**config.mk**
```make
export PLATFORM = ihp-sg13g2
export DESIGN_NAME = id_ex_stage
export DESIGN_NICKNAME = d
export VERILOG_FILES = /design/src/rtl/mips_pkg.sv /design/src/rtl/forward_unit.sv /design/src/rtl/id_ex_stage.sv
export SDC_FILE = /design/constraint.sdc
export NUM_CORES = 1
export LEC_CHECK = 0
export BUFFER_PORTS_ARGS = -buffer_cell sg13g2_buf_2
export CORE_MARGIN = 24
export CORE_UTILIZATION = 57
export DETAILED_ROUTE_END_ITERATION = 6
export GPL_TIMING_DRIVEN = 0
export MAX_ROUTING_LAYER = Metal4
export PLACE_DENSITY_LB_ADDON = 0.08
export SYNTH_ARGS = -nofsm -noshare
export SYNTH_HDL_FRONTEND = slang
export SYNTH_HIERARCHICAL = 1
export SYNTH_SLANG_ARGS = --single-unit
```
**constraint.sdc**
```tcl
create_clock -name clk -period 1.97 [get_ports clk]
set_clock_uncertainty 0.05 [all_clocks]
set_input_delay 0.394 -clock clk [delete_from_list [all_inputs] [get_ports clk]]
set_output_delay 0.394 -clock clk [all_outputs]
set_load 0.005 [all_outputs]
```
**src/rtl/mips_pkg.sv**
```systemverilog
// ---------------------------------------------------------------------------
// mips_pkg
//   Shared definitions for the 5-stage MIPS core pipeline blocks.
//   - Default datapath widths.
//   - ALU operation encodings driven onto ALUOperation.
//   - Forward-select encoding used by the operand forwarding mux.
// ---------------------------------------------------------------------------
package mips_pkg;

    localparam int DATA_WIDTH     = 32;
    localparam int REG_ADDR_WIDTH = 5;
    localparam int ALU_OP_WIDTH   = 4;
    localparam int SHAMT_WIDTH    = 5;

    localparam logic [ALU_OP_WIDTH-1:0] ALU_AND = 4'd0;
    localparam logic [ALU_OP_WIDTH-1:0] ALU_OR  = 4'd1;
    localparam logic [ALU_OP_WIDTH-1:0] ALU_NOR = 4'd2;
    localparam logic [ALU_OP_WIDTH-1:0] ALU_ADD = 4'd3;
    localparam logic [ALU_OP_WIDTH-1:0] ALU_SUB = 4'd4;
    localparam logic [ALU_OP_WIDTH-1:0] ALU_SLL = 4'd5;
    localparam logic [ALU_OP_WIDTH-1:0] ALU_SRL = 4'd6;

    // Which pipeline stage supplies an operand.
    typedef enum logic [1:0] {
        FWD_NONE  = 2'd0,
        FWD_EXMEM = 2'd1,
        FWD_MEMWB = 2'd2
    } fwd_sel_e;

endpackage

```
**src/rtl/forward_unit.sv**
```systemverilog
// ---------------------------------------------------------------------------
// forward_unit
//   Combinational operand-forwarding mux for one source register.
//   The younger result (EX/MEM) wins over MEM/WB; register $0 is never
//   forwarded because it is hard-wired to zero in the register file.
// Ports
//   i_src_addr                     source register index held in EX
//   i_rf_data                      register-file data captured in ID
//   i_exmem_we/_dest/_result       EX/MEM write-back candidate
//   i_memwb_we/_dest/_result       MEM/WB write-back candidate
//   o_data                         forwarded operand value
// ---------------------------------------------------------------------------
module forward_unit
    import mips_pkg::*;
#(
    parameter int DW = DATA_WIDTH,
    parameter int AW = REG_ADDR_WIDTH
) (
    input  logic [AW-1:0] i_src_addr,
    input  logic [DW-1:0] i_rf_data,
    input  logic          i_exmem_we,
    input  logic [AW-1:0] i_exmem_dest,
    input  logic [DW-1:0] i_exmem_result,
    input  logic          i_memwb_we,
    input  logic [AW-1:0] i_memwb_dest,
    input  logic [DW-1:0] i_memwb_result,
    output logic [DW-1:0] o_data
);

    fwd_sel_e w_sel;
    logic     w_src_nz;

    assign w_src_nz = (i_src_addr != '0);

    always_comb begin
        w_sel = FWD_NONE;
        if (w_src_nz && i_exmem_we && (i_exmem_dest == i_src_addr))
            w_sel = FWD_EXMEM;
        else if (w_src_nz && i_memwb_we && (i_memwb_dest == i_src_addr))
            w_sel = FWD_MEMWB;
    end

    always_comb begin
        o_data = i_rf_data;
        case (w_sel)
            FWD_EXMEM: o_data = i_exmem_result;
            FWD_MEMWB: o_data = i_memwb_result;
            default:   o_data = i_rf_data;
        endcase
    end

endmodule

```
**src/rtl/id_ex_stage.sv**
```systemverilog
// ---------------------------------------------------------------------------
// id_ex_stage
//   ID/EX pipeline register with operand forwarding and load-use detection.
//   Captures decoded operands/controls each cycle and drives the ALU inputs.
// Ports
//   clk, reset            clock, synchronous active-high reset
//   stall                 freeze every EX-side register
//   flush                 squash: load a bubble into EX
//   id_*                  decoded instruction fields from ID
//   exmem_*, memwb_*      write-back candidates for forwarding
//   load_use_stall        comb. request to hold PC and IF/ID
//   ex_valid, alu_*       EX-stage instruction and ALU operands
//   ex_store_data         forwarded rt for stores
//   ex_dest, ex_reg_write, ex_mem_read, ex_mem_write  EX controls
// ---------------------------------------------------------------------------
module id_ex_stage
    import mips_pkg::*;
#(
    parameter int DATA_WIDTH     = mips_pkg::DATA_WIDTH,
    parameter int REG_ADDR_WIDTH = mips_pkg::REG_ADDR_WIDTH,
    parameter int ALU_OP_WIDTH   = mips_pkg::ALU_OP_WIDTH
) (
    input  logic                      clk,
    input  logic                      reset,
    input  logic                      stall,
    input  logic                      flush,
    input  logic                      id_valid,
    input  logic [ALU_OP_WIDTH-1:0]   id_alu_op,
    input  logic [DATA_WIDTH-1:0]     id_rs_data,
    input  logic [DATA_WIDTH-1:0]     id_rt_data,
    input  logic [DATA_WIDTH-1:0]     id_imm,
    input  logic [SHAMT_WIDTH-1:0]    id_shamt,
    input  logic [REG_ADDR_WIDTH-1:0] id_rs_addr,
    input  logic [REG_ADDR_WIDTH-1:0] id_rt_addr,
    input  logic [REG_ADDR_WIDTH-1:0] id_rd_addr,
    input  logic                      id_alu_src,
    input  logic                      id_reg_dst,
    input  logic                      id_uses_rt,
    input  logic                      id_reg_write,
    input  logic                      id_mem_read,
    input  logic                      id_mem_write,
    input  logic                      exmem_reg_write,
    input  logic [REG_ADDR_WIDTH-1:0] exmem_dest,
    input  logic [DATA_WIDTH-1:0]     exmem_result,
    input  logic                      memwb_reg_write,
    input  logic [REG_ADDR_WIDTH-1:0] memwb_dest,
    input  logic [DATA_WIDTH-1:0]     memwb_result,
    output logic                      load_use_stall,
    output logic                      ex_valid,
    output logic [ALU_OP_WIDTH-1:0]   alu_operation,
    output logic [DATA_WIDTH-1:0]     alu_a,
    output logic [DATA_WIDTH-1:0]     alu_b,
    output logic [SHAMT_WIDTH-1:0]    alu_shamt,
    output logic [DATA_WIDTH-1:0]     ex_store_data,
    output logic [REG_ADDR_WIDTH-1:0] ex_dest,
    output logic                      ex_reg_write,
    output logic                      ex_mem_read,
    output logic                      ex_mem_write
);

    logic                      r_valid;
    logic [ALU_OP_WIDTH-1:0]   r_alu_op;
    logic [DATA_WIDTH-1:0]     r_rs_data;
    logic [DATA_WIDTH-1:0]     r_rt_data;
    logic [DATA_WIDTH-1:0]     r_imm;
    logic [SHAMT_WIDTH-1:0]    r_shamt;
    logic [REG_ADDR_WIDTH-1:0] r_rs_addr;
    logic [REG_ADDR_WIDTH-1:0] r_rt_addr;
    logic [REG_ADDR_WIDTH-1:0] r_dest;
    logic                      r_alu_src;
    logic                      r_reg_write;
    logic                      r_mem_read;
    logic                      r_mem_write;

    logic                      w_load_use;
    logic [DATA_WIDTH-1:0]     w_fwd_rs;
    logic [DATA_WIDTH-1:0]     w_fwd_rt;

    // A load in EX cannot forward its data to the very next instruction,
    // so that instruction must wait one cycle. r_mem_read is already
    // qualified by valid at capture time.
    assign w_load_use = !reset && r_valid && r_mem_read && (r_dest != '0) &&
                        ((r_dest == id_rs_addr) ||
                         (id_uses_rt && (r_dest == id_rt_addr)));

    always_ff @(posedge clk) begin
        if (reset) begin
            r_valid     <= 1'b0;
            r_alu_op    <= '0;
            r_rs_data   <= '0;
            r_rt_data   <= '0;
            r_imm       <= '0;
            r_shamt     <= '0;
            r_rs_addr   <= '0;
            r_rt_addr   <= '0;
            r_dest      <= '0;
            r_alu_src   <= 1'b0;
            r_reg_write <= 1'b0;
            r_mem_read  <= 1'b0;
            r_mem_write <= 1'b0;
        end else if (stall) begin
            // Hold everything; upstream re-presents flush/hazard next time.
        end else if (flush || w_load_use) begin
            // Bubble: only valid and side-effecting controls matter, data
            // fields are left as they are.
            r_valid     <= 1'b0;
            r_reg_write <= 1'b0;
            r_mem_read  <= 1'b0;
            r_mem_write <= 1'b0;
        end else begin
            r_valid     <= id_valid;
            r_alu_op    <= id_alu_op;
            r_rs_data   <= id_rs_data;
            r_rt_data   <= id_rt_data;
            r_imm       <= id_imm;
            r_shamt     <= id_shamt;
            r_rs_addr   <= id_rs_addr;
            r_rt_addr   <= id_rt_addr;
            r_dest      <= id_reg_dst ? id_rd_addr : id_rt_addr;
            r_alu_src   <= id_alu_src;
            r_reg_write <= id_reg_write & id_valid;
            r_mem_read  <= id_mem_read  & id_valid;
            r_mem_write <= id_mem_write & id_valid;
        end
    end

    forward_unit #(.DW(DATA_WIDTH), .AW(REG_ADDR_WIDTH)) u_fwd_rs (
        .i_src_addr     (r_rs_addr),
        .i_rf_data      (r_rs_data),
        .i_exmem_we     (exmem_reg_write),
        .i_exmem_dest   (exmem_dest),
        .i_exmem_result (exmem_result),
        .i_memwb_we     (memwb_reg_write),
        .i_memwb_dest   (memwb_dest),
        .i_memwb_result (memwb_result),
        .o_data         (w_fwd_rs)
    );

    forward_unit #(.DW(DATA_WIDTH), .AW(REG_ADDR_WIDTH)) u_fwd_rt (
        .i_src_addr     (r_rt_addr),
        .i_rf_data      (r_rt_data),
        .i_exmem_we     (exmem_reg_write),
        .i_exmem_dest   (exmem_dest),
        .i_exmem_result (exmem_result),
        .i_memwb_we     (memwb_reg_write),
        .i_memwb_dest   (memwb_dest),
        .i_memwb_result (memwb_result),
        .o_data         (w_fwd_rt)
    );

    assign load_use_stall = w_load_use;
    assign ex_valid       = r_valid;
    assign alu_operation  = r_alu_op;
    assign alu_a          = w_fwd_rs;
    assign alu_b          = r_alu_src ? r_imm : w_fwd_rt;
    assign alu_shamt      = r_shamt;
    assign ex_store_data  = w_fwd_rt;
    assign ex_dest        = r_dest;
    assign ex_reg_write   = r_reg_write;
    assign ex_mem_read    = r_mem_read;
    assign ex_mem_write   = r_mem_write;

endmodule

```
==> results of run 1 <==
[metrics by stage]
stage	setup slack [ns]	instances	setup TNS (ns)	instance area (µm²)	hold slack [ns]
after CTS	-0.235	2410	-13.81	30000	0.131
final	-0.390	2434	-26.13	31100	0.149
after detailed placement	-0.603	2278	-68.52	26300	0.233
after global placement	-0.381	2082	-17.27	24900	0.223
after floorplan	0.214	1764	0	22000	0.220
after global routing	-0.418	2434	-30.53	31100	0.120
[state kept, by name (all words and copies together), names as in the netlist, 4 cells and up]
| signal | count |
|---|---|
| r_rt_data | 32 |
| alu_operation | 4 |
| alu_shamt | 5 |
| r_rs_addr | 5 |
| r_rt_addr | 5 |
| ex_dest | 5 |
| r_imm | 32 |
| r_rs_data | 32 |
[placed cells by master, fill, tap and decap left out, types with 15 or more instances in the layout]
cell             instances
sg13g2_buf_1           325
sg13g2_xor2_1           25
sg13g2_buf_16           50
sg13g2_dfrbpq_1        110
sg13g2_inv_1           145
sg13g2_nor4_2           41
sg13g2_buf_8            87
sg13g2_nand2_1         204
sg13g2_nand3_1          16
sg13g2_a21o_1           65
sg13g2_mux2_1           32
sg13g2_dfrbpq_2         15
sg13g2_buf_4            19
sg13g2_nand3b_1        116
sg13g2_nand4_1         338
sg13g2_buf_2           393
sg13g2_nor4_1           30
sg13g2_nor2b_1         117
sg13g2_tiehi           125
sg13g2_a22oi_1         129
[report_power, final]
group	switching (W)	internal, W	total [W]
Sequential	0.000109	0.00370	0.00381
Combinational	0.00134	0.00118	0.00252
Clock	0.00109	0.00241	0.00351
Total	0.00255	0.00730	0.00984
[cell families (layout without fill, tap and decap cells)]
logic type                count (synthesis)  count (layout)  share of synthesized area [%]
AOI/OAI and AO/OA                       213             213                           11.5
and+or+nand+nor                         893             893                           42.6
xor gates and xnor gates                 26              26                           1.79
other                                     1             125                         0.0344
DFF                                     125             125                           29.1
buffers and inverters                   350            1020                           12.3
muxes                                    32              32                           2.75
[cell type report]
type	count	share of cell area (%)
Sequential cell	125	19.8
Clock buffer	49	4.83
Inverter	143	2.52
Multi-Input combinational cell	1164	41.0
Tie cell	125	2.91
Clock inverter	3	0.0525
Timing Repair Buffer	623	21.5
Buffer	202	7.48
[routing by layer]
metal	vias up	wire length, µm	GRT usage (%)
Metal1	7561	-	-
Metal2	8311	36600	44.6
Metal3	2693	39000	27.4
Metal4	0	20600	5.34
Metal5	-	0	-
[how the worst max path moves through the flow]
| stage | end | cells after the start |
|---|---|---|
| finish | alu_b[0] | 9 |
| global route | alu_b[1] | 10 |
| CTS | alu_b[30] | 10 |
| detailed placement | load_use_stall | 12 |
| global placement | alu_b[21] | 9 |
| floorplan | alu_b[1] | 6 |
[timing repair]
action / in CTS / in global routing
gates resized for setup: 231 / 96
setup buffers: 83 / 28
endpoints found under the setup margin: 193 / 138
pin swaps: 77 / 95
hold endpoints to repair: 0 / 0
[worst reg2reg max path: cells and delay by family (launching register included)]
kind	cells	stage delay (ns)
AO/OA/AOI/OAI	1	0.10
XOR/XNOR	1	0.12
buffers and inverters	7	0.97
AND/OR/NAND/NOR	3	0.39
flip-flops	1	0.21
==> impl_results.rst, run 1 <==
.. list-table::
   :header-rows: 1

   * - Metric
     - Value
   * - Violated checks
     - fanout limit, setup timing
   * - Part of the cycle the worst path needs
     - 120%
   * - Proportion of synthesized chip area in sequential cells
     - 29.1%
   * - Area fraction of the dominant cell type after synthesis
     - 29.1%
   * - Timing startpoint of the critical path
     - r_rt_addr[3]$_SDFFE_PP0P_
   * - Worst Setup Path Type
     - reg -> out
   * - Commonest cells post-synth
     - sg13g2_nand4_1 (338), sg13g2_nand2_1 (204), sg13g2_buf_1 (145)
   * - Post-CTS clock slew at the launch and capture registers of the worst setup and hold paths
     - 0.02 ns
   * - WP data arrival
     - 1.92 ns
   * - Clock insertion delay at the later pin of the skew report
     - 0.37 ns
   * - Status
     - finished, violations left
   * - Fraction of final layout cells with drive strength greater than 1
     - 25.1%
   * - Number of distinct library cells after synthesis
     - 29
   * - Rel. slew slack
     - 84.7%
   * - Maximum number of pins on one net before global-route repair
     - 17
   * - Number of global-route vias before repair
     - 15800
   * - P&R area growth vs syn
     - 47.6%
   * - Number of nets in the finished design
     - 2640
   * - Number of input and output port buffers inserted
     - 318
   * - Startpoint types
     - register
   * - Pins over their fanout limit
     - 1
   * - Core box area
     - 36300 µm²
   * - FF-to-FF path depth
     - 12
   * - CP endpoint kind
     - output port
   * - Syn Std Cell Area
     - 21100 µm²
   * - Drt total wl
     - 96100 µm
   * - Overflow left after global routing
     - 0
   * - Most used DFF post-synth
     - sg13g2_dfrbpq_1
   * - Count of final setup violators
     - 99
   * - DRC violation count after routing
     - 0
   * - Initial Utilization
     - 58.1%
   * - Worst Path Max Fanout
     - 8
   * - CTS tree
     - done
   * - GR Util All Layers
     - 25.9%
   * - Total of max-cap violations
     - 0
   * - Number of clock sinks
     - 125
   * - Crit Reg-Reg Endpoint
     - r_imm[30]$_SDFFE_PP0P_
   * - Post-route minimum period
     - 2.36 ns
   * - Vias per inst
     - 7.63
   * - Largest area contributor in the synthesized netlist
     - sg13g2_dfrbpq_1
   * - Path category of the worst min-delay check
     - in -> reg
   * - Sum of buffers and inverters on the critical path
     - 4
   * - Hold Path Sink
     - ex_mem_write$_SDFFE_PP0N_
   * - IR Drop Worst-Case VDD
     - 0.0121 V
   * - Detailed Route Iter0 Violations
     - 3077
   * - Largest delay share family, worst path
     - buffers and inverters
   * - FF/Latch Area
     - 6150 µm²
   * - Leakage power figure
     - 644 nW
   * - Last weighted congestion value of the routability-driven placer
     - 0.768
   * - Number of antenna violations at the first check in global routing
     - 0
   * - Width of the chip
     - 240 µm
   * - Unrepaired setup endpoints after global routing
     - true
   * - Top cells by area in the synthesized netlist
     - sg13g2_dfrbpq_1 (29%), sg13g2_nand4_1 (17%), sg13g2_nand2_1 (7.0%), sg13g2_nand3b_1 (7.0%), sg13g2_a22oi_1 (6.6%)
   * - Final setup slack of the worst path
     - -0.390 ns
   * - Crit-path slowest cell
     - sg13g2_a22oi_1
   * - Count of H-tree levels built during CTS
     - 5
   * - Critical Path Max Stage Delay
     - 0.23 ns
   * - Max Buffers Root-to-Sink
     - 3
   * - Number of placement rows
     - 50
   * - Area of the multi-input gates
     - 12700 µm²
   * - Wire length of the first global-routing pass
     - 122000 µm
   * - #FFs+latches synth
     - 125
   * - Synth warnings
     - 5
   * - Chain of cells forming the critical path
     - xor2_1 -> buf_8 -> buf_1 -> buf_1 -> nor4_1 -> a22oi_1 -> a22oi_1 -> mux2_1 -> buf_2
   * - Start point of the worst hold path
     - id_mem_write
   * - Clock buffers created by TritonCTS
     - 49
   * - Die Footprint
     - 57800 µm²
   * - Die height
     - 240 µm
   * - Worst-margin pin slew
     - 0.383 ns
   * - Tap Cells
     - 0
   * - Number of pins with negative max-slew slack in the final report
     - 0
   * - Boundary pin count
     - 322
   * - FILL cells
     - 1175
   * - Overall via count from detail_route
     - 18600
   * - Highest Clock Rate
     - 424 MHz
   * - Post-synthesis area per instance
     - 12.9 µm²
   * - Worst reg2reg startpoint
     - ex_dest[0]$_SDFFE_PP0P_
   * - Final Util
     - 85.8%
   * - Average detailed-routed wire length per instance
     - 39.5 µm
   * - Hold Violations, Final
     - 0
   * - Antenna diode count
     - 0
   * - Flop2flop setup slack
     - -0.03 ns
   * - Clock root buffer
     - sg13g2_buf_8
   * - Hold_buf cts
     - 0
   * - Power per standard cell area
     - 316 nW/µm²
   * - Worst hold path cell count
     - 3
   * - Mapped Cells
     - 1640
   * - Data required time of the worst path
     - 1.53 ns
   * - Placed wire-length estimate after detailed placement
     - 63800 µm
   * - Iteration count of the initial detailed-routing pass
     - 6
   * - Overall power of the completed layout
     - 0.00984 W
   * - Post-route ant nets
     - 0
   * - Most frequent cell after synthesis
     - sg13g2_nand4_1
Power figures use the tool's default switching activity.
==> run 2: changes to the inputs <==
--- a/config.mk
+++ b/config.mk
@@ -6,8 +6,10 @@
 export NUM_CORES = 1
 export LEC_CHECK = 0
 export BUFFER_PORTS_ARGS = -buffer_cell sg13g2_buf_2
+export CELL_PAD_IN_SITES_DETAIL_PLACEMENT = 0
+export CELL_PAD_IN_SITES_GLOBAL_PLACEMENT = 2
 export CORE_MARGIN = 24
-export CORE_UTILIZATION = 57
+export CORE_UTILIZATION = 34
 export DETAILED_ROUTE_END_ITERATION = 6
 export GPL_TIMING_DRIVEN = 0
 export MAX_ROUTING_LAYER = Metal4
==> impl_results.rst, run 2 (synthesis results as in run 1) <==
.. list-table::
   :header-rows: 1

   * - Metric
     - Value
   * - FILL cells
     - 3802
   * - Post-route cell area
     - 30900 µm²
   * - Wire length of the first global-routing pass
     - 128000 µm
   * - Tap Cells
     - 0
   * - P&R area growth vs syn
     - 46.6%
   * - Number of antenna violations at the first check in global routing
     - 0
   * - Count of H-tree levels built during CTS
     - 5
   * - Unrepaired setup endpoints after global routing
     - true
   * - Most frequent standard cell in the layout excluding fill and tap cells
     - sg13g2_buf_2
   * - Die height
     - 297 µm
   * - Placed wire-length estimate after detailed placement
     - 74100 µm
   * - Initial Utilization
     - 34.5%
   * - WP data arrival
     - 1.88 ns
   * - Iteration count of the initial detailed-routing pass
     - 5
   * - Setup total negative slack
     - -20.66 ns
   * - Hold Violations, Final
     - 0
   * - Count of final setup violators
     - 96
   * - Number of input and output port buffers inserted
     - 318
   * - Antenna diode count
     - 0
   * - Clock root buffer
     - sg13g2_buf_8
   * - Detailed Route Iter0 Violations
     - 1361
   * - Number of nets in the finished design
     - 2646
   * - Power per standard cell area
     - 314 nW/µm²
   * - Status
     - finished, violations left
   * - Largest delay share family, worst path
     - buffers and inverters
   * - Final Util
     - 50.6%
   * - Drt total wl
     - 92300 µm
   * - Instance area at placement
     - 26300 µm²
   * - Hold_buf cts
     - 0
   * - Die Footprint
     - 88200 µm²
   * - Overall via count from detail_route
     - 15800
   * - Pins over their fanout limit
     - 1
   * - Last weighted congestion value of the routability-driven placer
     - 0.725
   * - IR Drop Worst-Case VDD
     - 0.00824 V
   * - Highest Clock Rate
     - 431 MHz
   * - Path category of the worst min-delay check
     - in -> reg
   * - Part of the cycle the worst path needs
     - 118%
   * - Critical Path Max Stage Delay
     - 0.21 ns
   * - Chain of cells forming the critical path
     - xor2_1 -> buf_2 -> buf_2 -> buf_1 -> buf_2 -> nor4_1 -> a22oi_1 -> a22oi_1 -> mux2_1 -> buf_2
   * - Fraction of final layout cells with drive strength greater than 1
     - 25.6%
   * - Number of global-route vias before repair
     - 15800
   * - CTS tree
     - done
   * - Startpoint types
     - register
   * - Worst Path Max Fanout
     - 8
   * - Worst-margin pin slew
     - 0.471 ns
   * - CP endpoint kind
     - output port
   * - Post-route minimum period
     - 2.32 ns
   * - Maximum number of pins on one net before global-route repair
     - 17
   * - Highest-count cells in the layout ignoring fill and taps
     - sg13g2_buf_2 (405), sg13g2_nand4_1 (338), sg13g2_buf_1 (316), sg13g2_nand2_1 (204), sg13g2_inv_1 (145)
   * - GR Util All Layers
     - 18.3%
   * - Vias per inst
     - 6.48
   * - Number of clock sinks
     - 125
   * - Max Buffers Root-to-Sink
     - 3
   * - Data required time of the worst path
     - 1.53 ns
   * - Overflow left after global routing
     - 0
   * - Cell with the most instances on the worst path
     - sg13g2_buf_2
   * - Post-CTS clock slew at the launch and capture registers of the worst setup and hold paths
     - 0.03 ns
   * - Sum of buffers and inverters on the critical path
     - 5
   * - Clock insertion delay at the later pin of the skew report
     - 0.38 ns
   * - Total of max-cap violations
     - 0
   * - Crit-path slowest cell
     - sg13g2_dfrbpq_2
   * - Average detailed-routed wire length per instance
     - 37.8 µm
   * - Leakage power figure
     - 2070 nW
   * - Worst Setup Path Type
     - reg -> out
   * - Boundary pin count
     - 322
   * - Worst-case hold slack
     - 0.137 ns
   * - Post-route ant nets
     - 0
   * - Clock buffers created by TritonCTS
     - 49
   * - Violated checks
     - fanout limit, setup timing
   * - Core box area
     - 61100 µm²
   * - Largest registers
     - r_imm x32, r_rs_data x32, r_rt_data x32
   * - Number of placement rows
     - 65
   * - Number of pins with negative max-slew slack in the final report
     - 0
   * - DRC violation count after routing
     - 0
   * - Final setup slack of the worst path
     - -0.352 ns
   * - Rel. slew slack
     - 81.2%
   * - Width of the chip
     - 297 µm
-- run 2: cell count changes in the layout (fill, tap and decap cells not counted), moves of 2 or more --
cell             previous run  this run
sg13g2_buf_16              50        39
sg13g2_buf_1              325       316
sg13g2_buf_2              393       405
sg13g2_dfrbpq_2            15        17
sg13g2_buf_4               19        25
sg13g2_nor4_2              41        36
sg13g2_nor4_1              30        35
sg13g2_dfrbpq_1           110       108
sg13g2_buf_8               87        95
-- run 2: layout make-up --
type | instances | area [µm²] | area share [%]
inverter | 143 | 784 | 2.54
clock inverter | 3 | 16.3 | 0.0529
buffer | 194 | 2020 | 6.55
multi-input combinational | 1164 | 12700 | 41.1
sequential | 125 | 6150 | 19.9
clock buffer | 49 | 1500 | 4.87
tie | 125 | 907 | 2.94
timing repair buffer | 637 | 6810 | 22.1
-- run 2: final timing paths --
| kind | start | to | slack (ns) | cells after the start |
|---|---|---|---|---|
| worst max-delay path | r_rt_addr[1]$_SDFFE_PP0P_ | alu_b[15] | -0.35 | 10 |
| worst min-delay path | id_mem_write | ex_mem_write$_SDFFE_PP0N_ | 0.14 | 3 |
| worst max register to register | ex_dest[4]$_SDFFE_PP0P_ | r_imm[20]$_SDFFE_PP0P_ | 0.11 | 12 |
| worst min register to register | ex_reg_write$_SDFFE_PP0N_ | ex_reg_write$_SDFFE_PP0N_ | 0.24 | 2 |
-- run 2: worst reg2reg max path: stages, from the launching register on --
cell	delay, ns
sg13g2_dfrbpq_2	0.22
sg13g2_buf_1	0.09
sg13g2_xor2_1	0.12
sg13g2_nor4_2	0.05
sg13g2_a22oi_1	0.15
sg13g2_buf_8	0.13
sg13g2_buf_8	0.08
sg13g2_buf_8	0.07
sg13g2_buf_2	0.18
sg13g2_buf_2	0.16
sg13g2_buf_1	0.17
sg13g2_nand4_1	0.16
sg13g2_nand4_1	0.09
-- run 2: routing by layer --
layer,vias to the layer above,routed length (µm),GRT usage (%)
Metal1,7573,-,-
Metal2,7470,43700,31.0
Metal3,760,42500,21.7
Metal4,0,5980,1.15
Metal5,-,0,-
-- run 2: timing repair --
item                                    CTS  global route
setup buffers                           103            25
gates resized for setup                 253            85
hold endpoints to repair                  0             0
pin swaps                                89            87
endpoints found under the setup margin  192           143
-- run 2: power by group --
part           switching, W  internal (W)
logic               0.00123       0.00115
clock network       0.00109       0.00241
registers          0.000104       0.00370
-- run 2: stage by stage --
step	instances	setup WS (ns)	total power, W
global placement	2082	-0.553	0.00557
floorplan	1764	0.214	0.00476
detailed placement	2278	-0.674	0.00570
finish	2440	-0.352	0.00970
global route	2440	-0.458	0.0100
CTS	2424	-0.331	0.00957
==> run 3: changes to the inputs <==
--- a/config.mk
+++ b/config.mk
@@ -9,7 +9,7 @@
 export CELL_PAD_IN_SITES_DETAIL_PLACEMENT = 0
 export CELL_PAD_IN_SITES_GLOBAL_PLACEMENT = 2
 export CORE_MARGIN = 24
-export CORE_UTILIZATION = 34
+export CORE_UTILIZATION = 36
 export DETAILED_ROUTE_END_ITERATION = 6
 export GPL_TIMING_DRIVEN = 0
 export MAX_ROUTING_LAYER = Metal4
==> constraint.sdc (replaced) <==
create_clock -name clk -period 3 [get_ports clk]
set_clock_uncertainty 0.05 [all_clocks]
set_input_delay 0.6 -clock clk [delete_from_list [all_inputs] [get_ports clk]]
set_output_delay 0.6 -clock clk [all_outputs]
set_load 0.005 [all_outputs]
==> impl_results.rst, run 3 (synthesis results as in run 1) <==
.. list-table::
   :header-rows: 1

   * - Metric
     - Value
   * - Clock insertion delay at the later pin of the skew report
     - 0.38 ns
   * - Metal2 wire length
     - 42000 µm
   * - Power per standard cell area
     - 216 nW/µm²
   * - Most frequent standard cell in the layout excluding fill and tap cells
     - sg13g2_buf_2
   * - Startpoint types
     - primary input
   * - Number of placement rows
     - 63
   * - Largest delay share family, worst path
     - buffers and inverters
   * - Hold_buf cts
     - 0
   * - Number of input and output port buffers inserted
     - 318
   * - Detail Route Metal3 WL
     - 40700 µm
   * - Path category of the worst min-delay check
     - reg -> reg
   * - Post-route ant nets
     - 0
   * - Number of nets in the finished design
     - 2555
   * - Number of global-route vias before repair
     - 15400
   * - Number of antenna violations at the first check in global routing
     - 0
   * - Number of clock sinks
     - 125
   * - Crit-path slowest cell
     - sg13g2_a221oi_1
   * - Antenna diode count
     - 0
   * - Overall power of the completed layout
     - 0.00606 W
   * - Unrepaired setup endpoints after global routing
     - false
   * - Post-route cell area
     - 28000 µm²
   * - Core box area
     - 57600 µm²
   * - Chain of cells forming the critical path
     - buf_2 -> or2_1 -> a221oi_1 -> buf_4 -> buf_2 -> buf_1 -> buf_1 -> a22oi_1 -> a22oi_1 -> mux2_1 -> buf_2
   * - CTS tree
     - done
   * - Cell with the most instances on the worst path
     - sg13g2_buf_2
   * - P&R area growth vs syn
     - 32.9%
   * - Violated checks
     - fanout limit
   * - DRC violation count after routing
     - 0
   * - Overall via count from detail_route
     - 15400
   * - Iteration count of the initial detailed-routing pass
     - 5
   * - Highest metal layer used by the detailed router
     - Metal4
   * - Rel. slew slack
     - 81.2%
   * - Drt total wl
     - 88100 µm
   * - Post-route minimum period
     - 2.94 ns
   * - CP endpoint kind
     - output port
   * - Count of final setup violators
     - 0
   * - Average detailed-routed wire length per instance
     - 37.5 µm
   * - Maximum number of pins on one net before global-route repair
     - 17
   * - Worst Setup Path Type
     - in -> out
   * - Placed wire-length estimate after detailed placement
     - 72300 µm
   * - Overflow left after global routing
     - 0
   * - Part of the cycle the worst path needs
     - 97.9%
   * - Tap Cells
     - 0
   * - Highest Clock Rate
     - 341 MHz
   * - Die Footprint
     - 84100 µm²
   * - Routed length on Metal4
     - 5430 µm
   * - Worst-case hold slack
     - 0.237 ns
   * - Sum of buffers and inverters on the critical path
     - 6
   * - FILL cells
     - 3663
   * - GR Util All Layers
     - 18.4%
   * - Initial Utilization
     - 36.6%
   * - Wire length of the first global-routing pass
     - 124000 µm
   * - Pins over their fanout limit
     - 1
   * - Clock buffers created by TritonCTS
     - 49
   * - Width of the chip
     - 290 µm
   * - Max Buffers Root-to-Sink
     - 3
   * - Vias per inst
     - 6.56
   * - Worst-margin pin slew
     - 0.472 ns
   * - Fraction of final layout cells with drive strength greater than 1
     - 19.2%
   * - Final Util
     - 48.6%
   * - Detailed Route Iter0 Violations
     - 1427
   * - Last weighted congestion value of the routability-driven placer
     - 0.741
   * - Clock root buffer
     - sg13g2_buf_8
   * - Setup total negative slack
     - 0 ns
   * - Worst Path Max Fanout
     - 8
   * - Highest-count cells in the layout ignoring fill and taps
     - sg13g2_buf_2 (369), sg13g2_buf_1 (346), sg13g2_nand4_1 (338), sg13g2_nand2_1 (204), sg13g2_inv_1 (145)
   * - Leakage power figure
     - 1970 nW
   * - Total of max-cap violations
     - 0
   * - Number of pins with negative max-slew slack in the final report
     - 0
   * - Boundary pin count
     - 322
   * - Instance area at placement
     - 26300 µm²
   * - Post-CTS clock slew at the launch and capture registers of the worst setup and hold paths
     - 0.02 ns
   * - Die height
     - 290 µm
   * - WP data arrival
     - 2.29 ns
   * - Largest registers
     - r_imm x32, r_rs_data x32, r_rt_data x32
   * - Critical Path Max Stage Delay
     - 0.22 ns
   * - IR Drop Worst-Case VDD
     - 0.00616 V
   * - Status
     - finished, violations left
   * - Data required time of the worst path
     - 2.35 ns
   * - Count of H-tree levels built during CTS
     - 5
   * - Hold Violations, Final
     - 0
==> run 3: cell types whose count changed in the layout (fill, tap and decap cells not counted), sizes merged <==
cell  before  now
buf      880  789
==> run 3: path summary, 6_finish.rpt <==
path	from	end	slack (ns)	depth (start not counted)
worst max-delay path	memwb_dest[4]	alu_b[6]	0.06	11
worst min register to register	ex_mem_write$_SDFFE_PP0N_	ex_mem_write$_SDFFE_PP0N_	0.24	2
worst min-delay path	ex_mem_write$_SDFFE_PP0N_	ex_mem_write$_SDFFE_PP0N_	0.24	2
worst max register to register	ex_dest[4]$_SDFFE_PP0P_	r_rt_data[18]$_SDFFE_PP0P_	0.82	11
==> run 3: worst register-to-register path, delay by kind of cell, from the launching register on <==
kind	cells	stage delay [ns]
xor gates and xnor gates	1	0.17
buffers and inverters	6	1.12
AOI/OAI and AO/OA	1	0.13
and+or+nand+nor	3	0.32
DFF	1	0.25
==> run 3: per-layer routing <==
layer	vias up	GRT usage, %
Metal1	7381	-
Metal2	7248	31.8
Metal3	771	22.0
Metal4	0	0.396
Metal5	-	-
==> run 3: stage by stage <==
| step | cells | setup slack [ns] |
|---|---|---|
| after floorplan | 1764 | 0.832 |
| after global placement | 2082 | -0.00326 |
| after detailed placement | 2278 | -0.0968 |
| after CTS | 2343 | 0.00561 |
| after global routing | 2349 | 0.00479 |
| final | 2349 | 0.0638 |
==> run 3: final cells by class <==
class	instances	area, µm²	share of cell area [%]
Buffer	207	1810	6.47
Clock buffer	49	1500	5.37
Clock inverter	3	16.3	0.0583
Inverter	143	784	2.80
Multi-Input combinational cell	1164	12400	44.1
Sequential cell	125	6120	21.9
Tie cell	125	907	3.24
Timing Repair Buffer	533	4510	16.1
==> run 3: power by group <==
part | internal, W | switching (W) | total (W)
registers | 0.00243 | 0.0000691 | 0.00250
clock network | 0.00158 | 0.000712 | 0.00230
logic | 0.000538 | 0.000730 | 0.00127
total | 0.00455 | 0.00151 | 0.00606
==> run 3: repair_timing <==
| action | 4_1_cts | 5_1_grt |
|---|---|---|
| setup buffers | 13 | 6 |
| gates resized for setup | 0 | 5 |
| pin swaps | 5 | 3 |
| endpoints found under the setup margin | 15 | 28 |
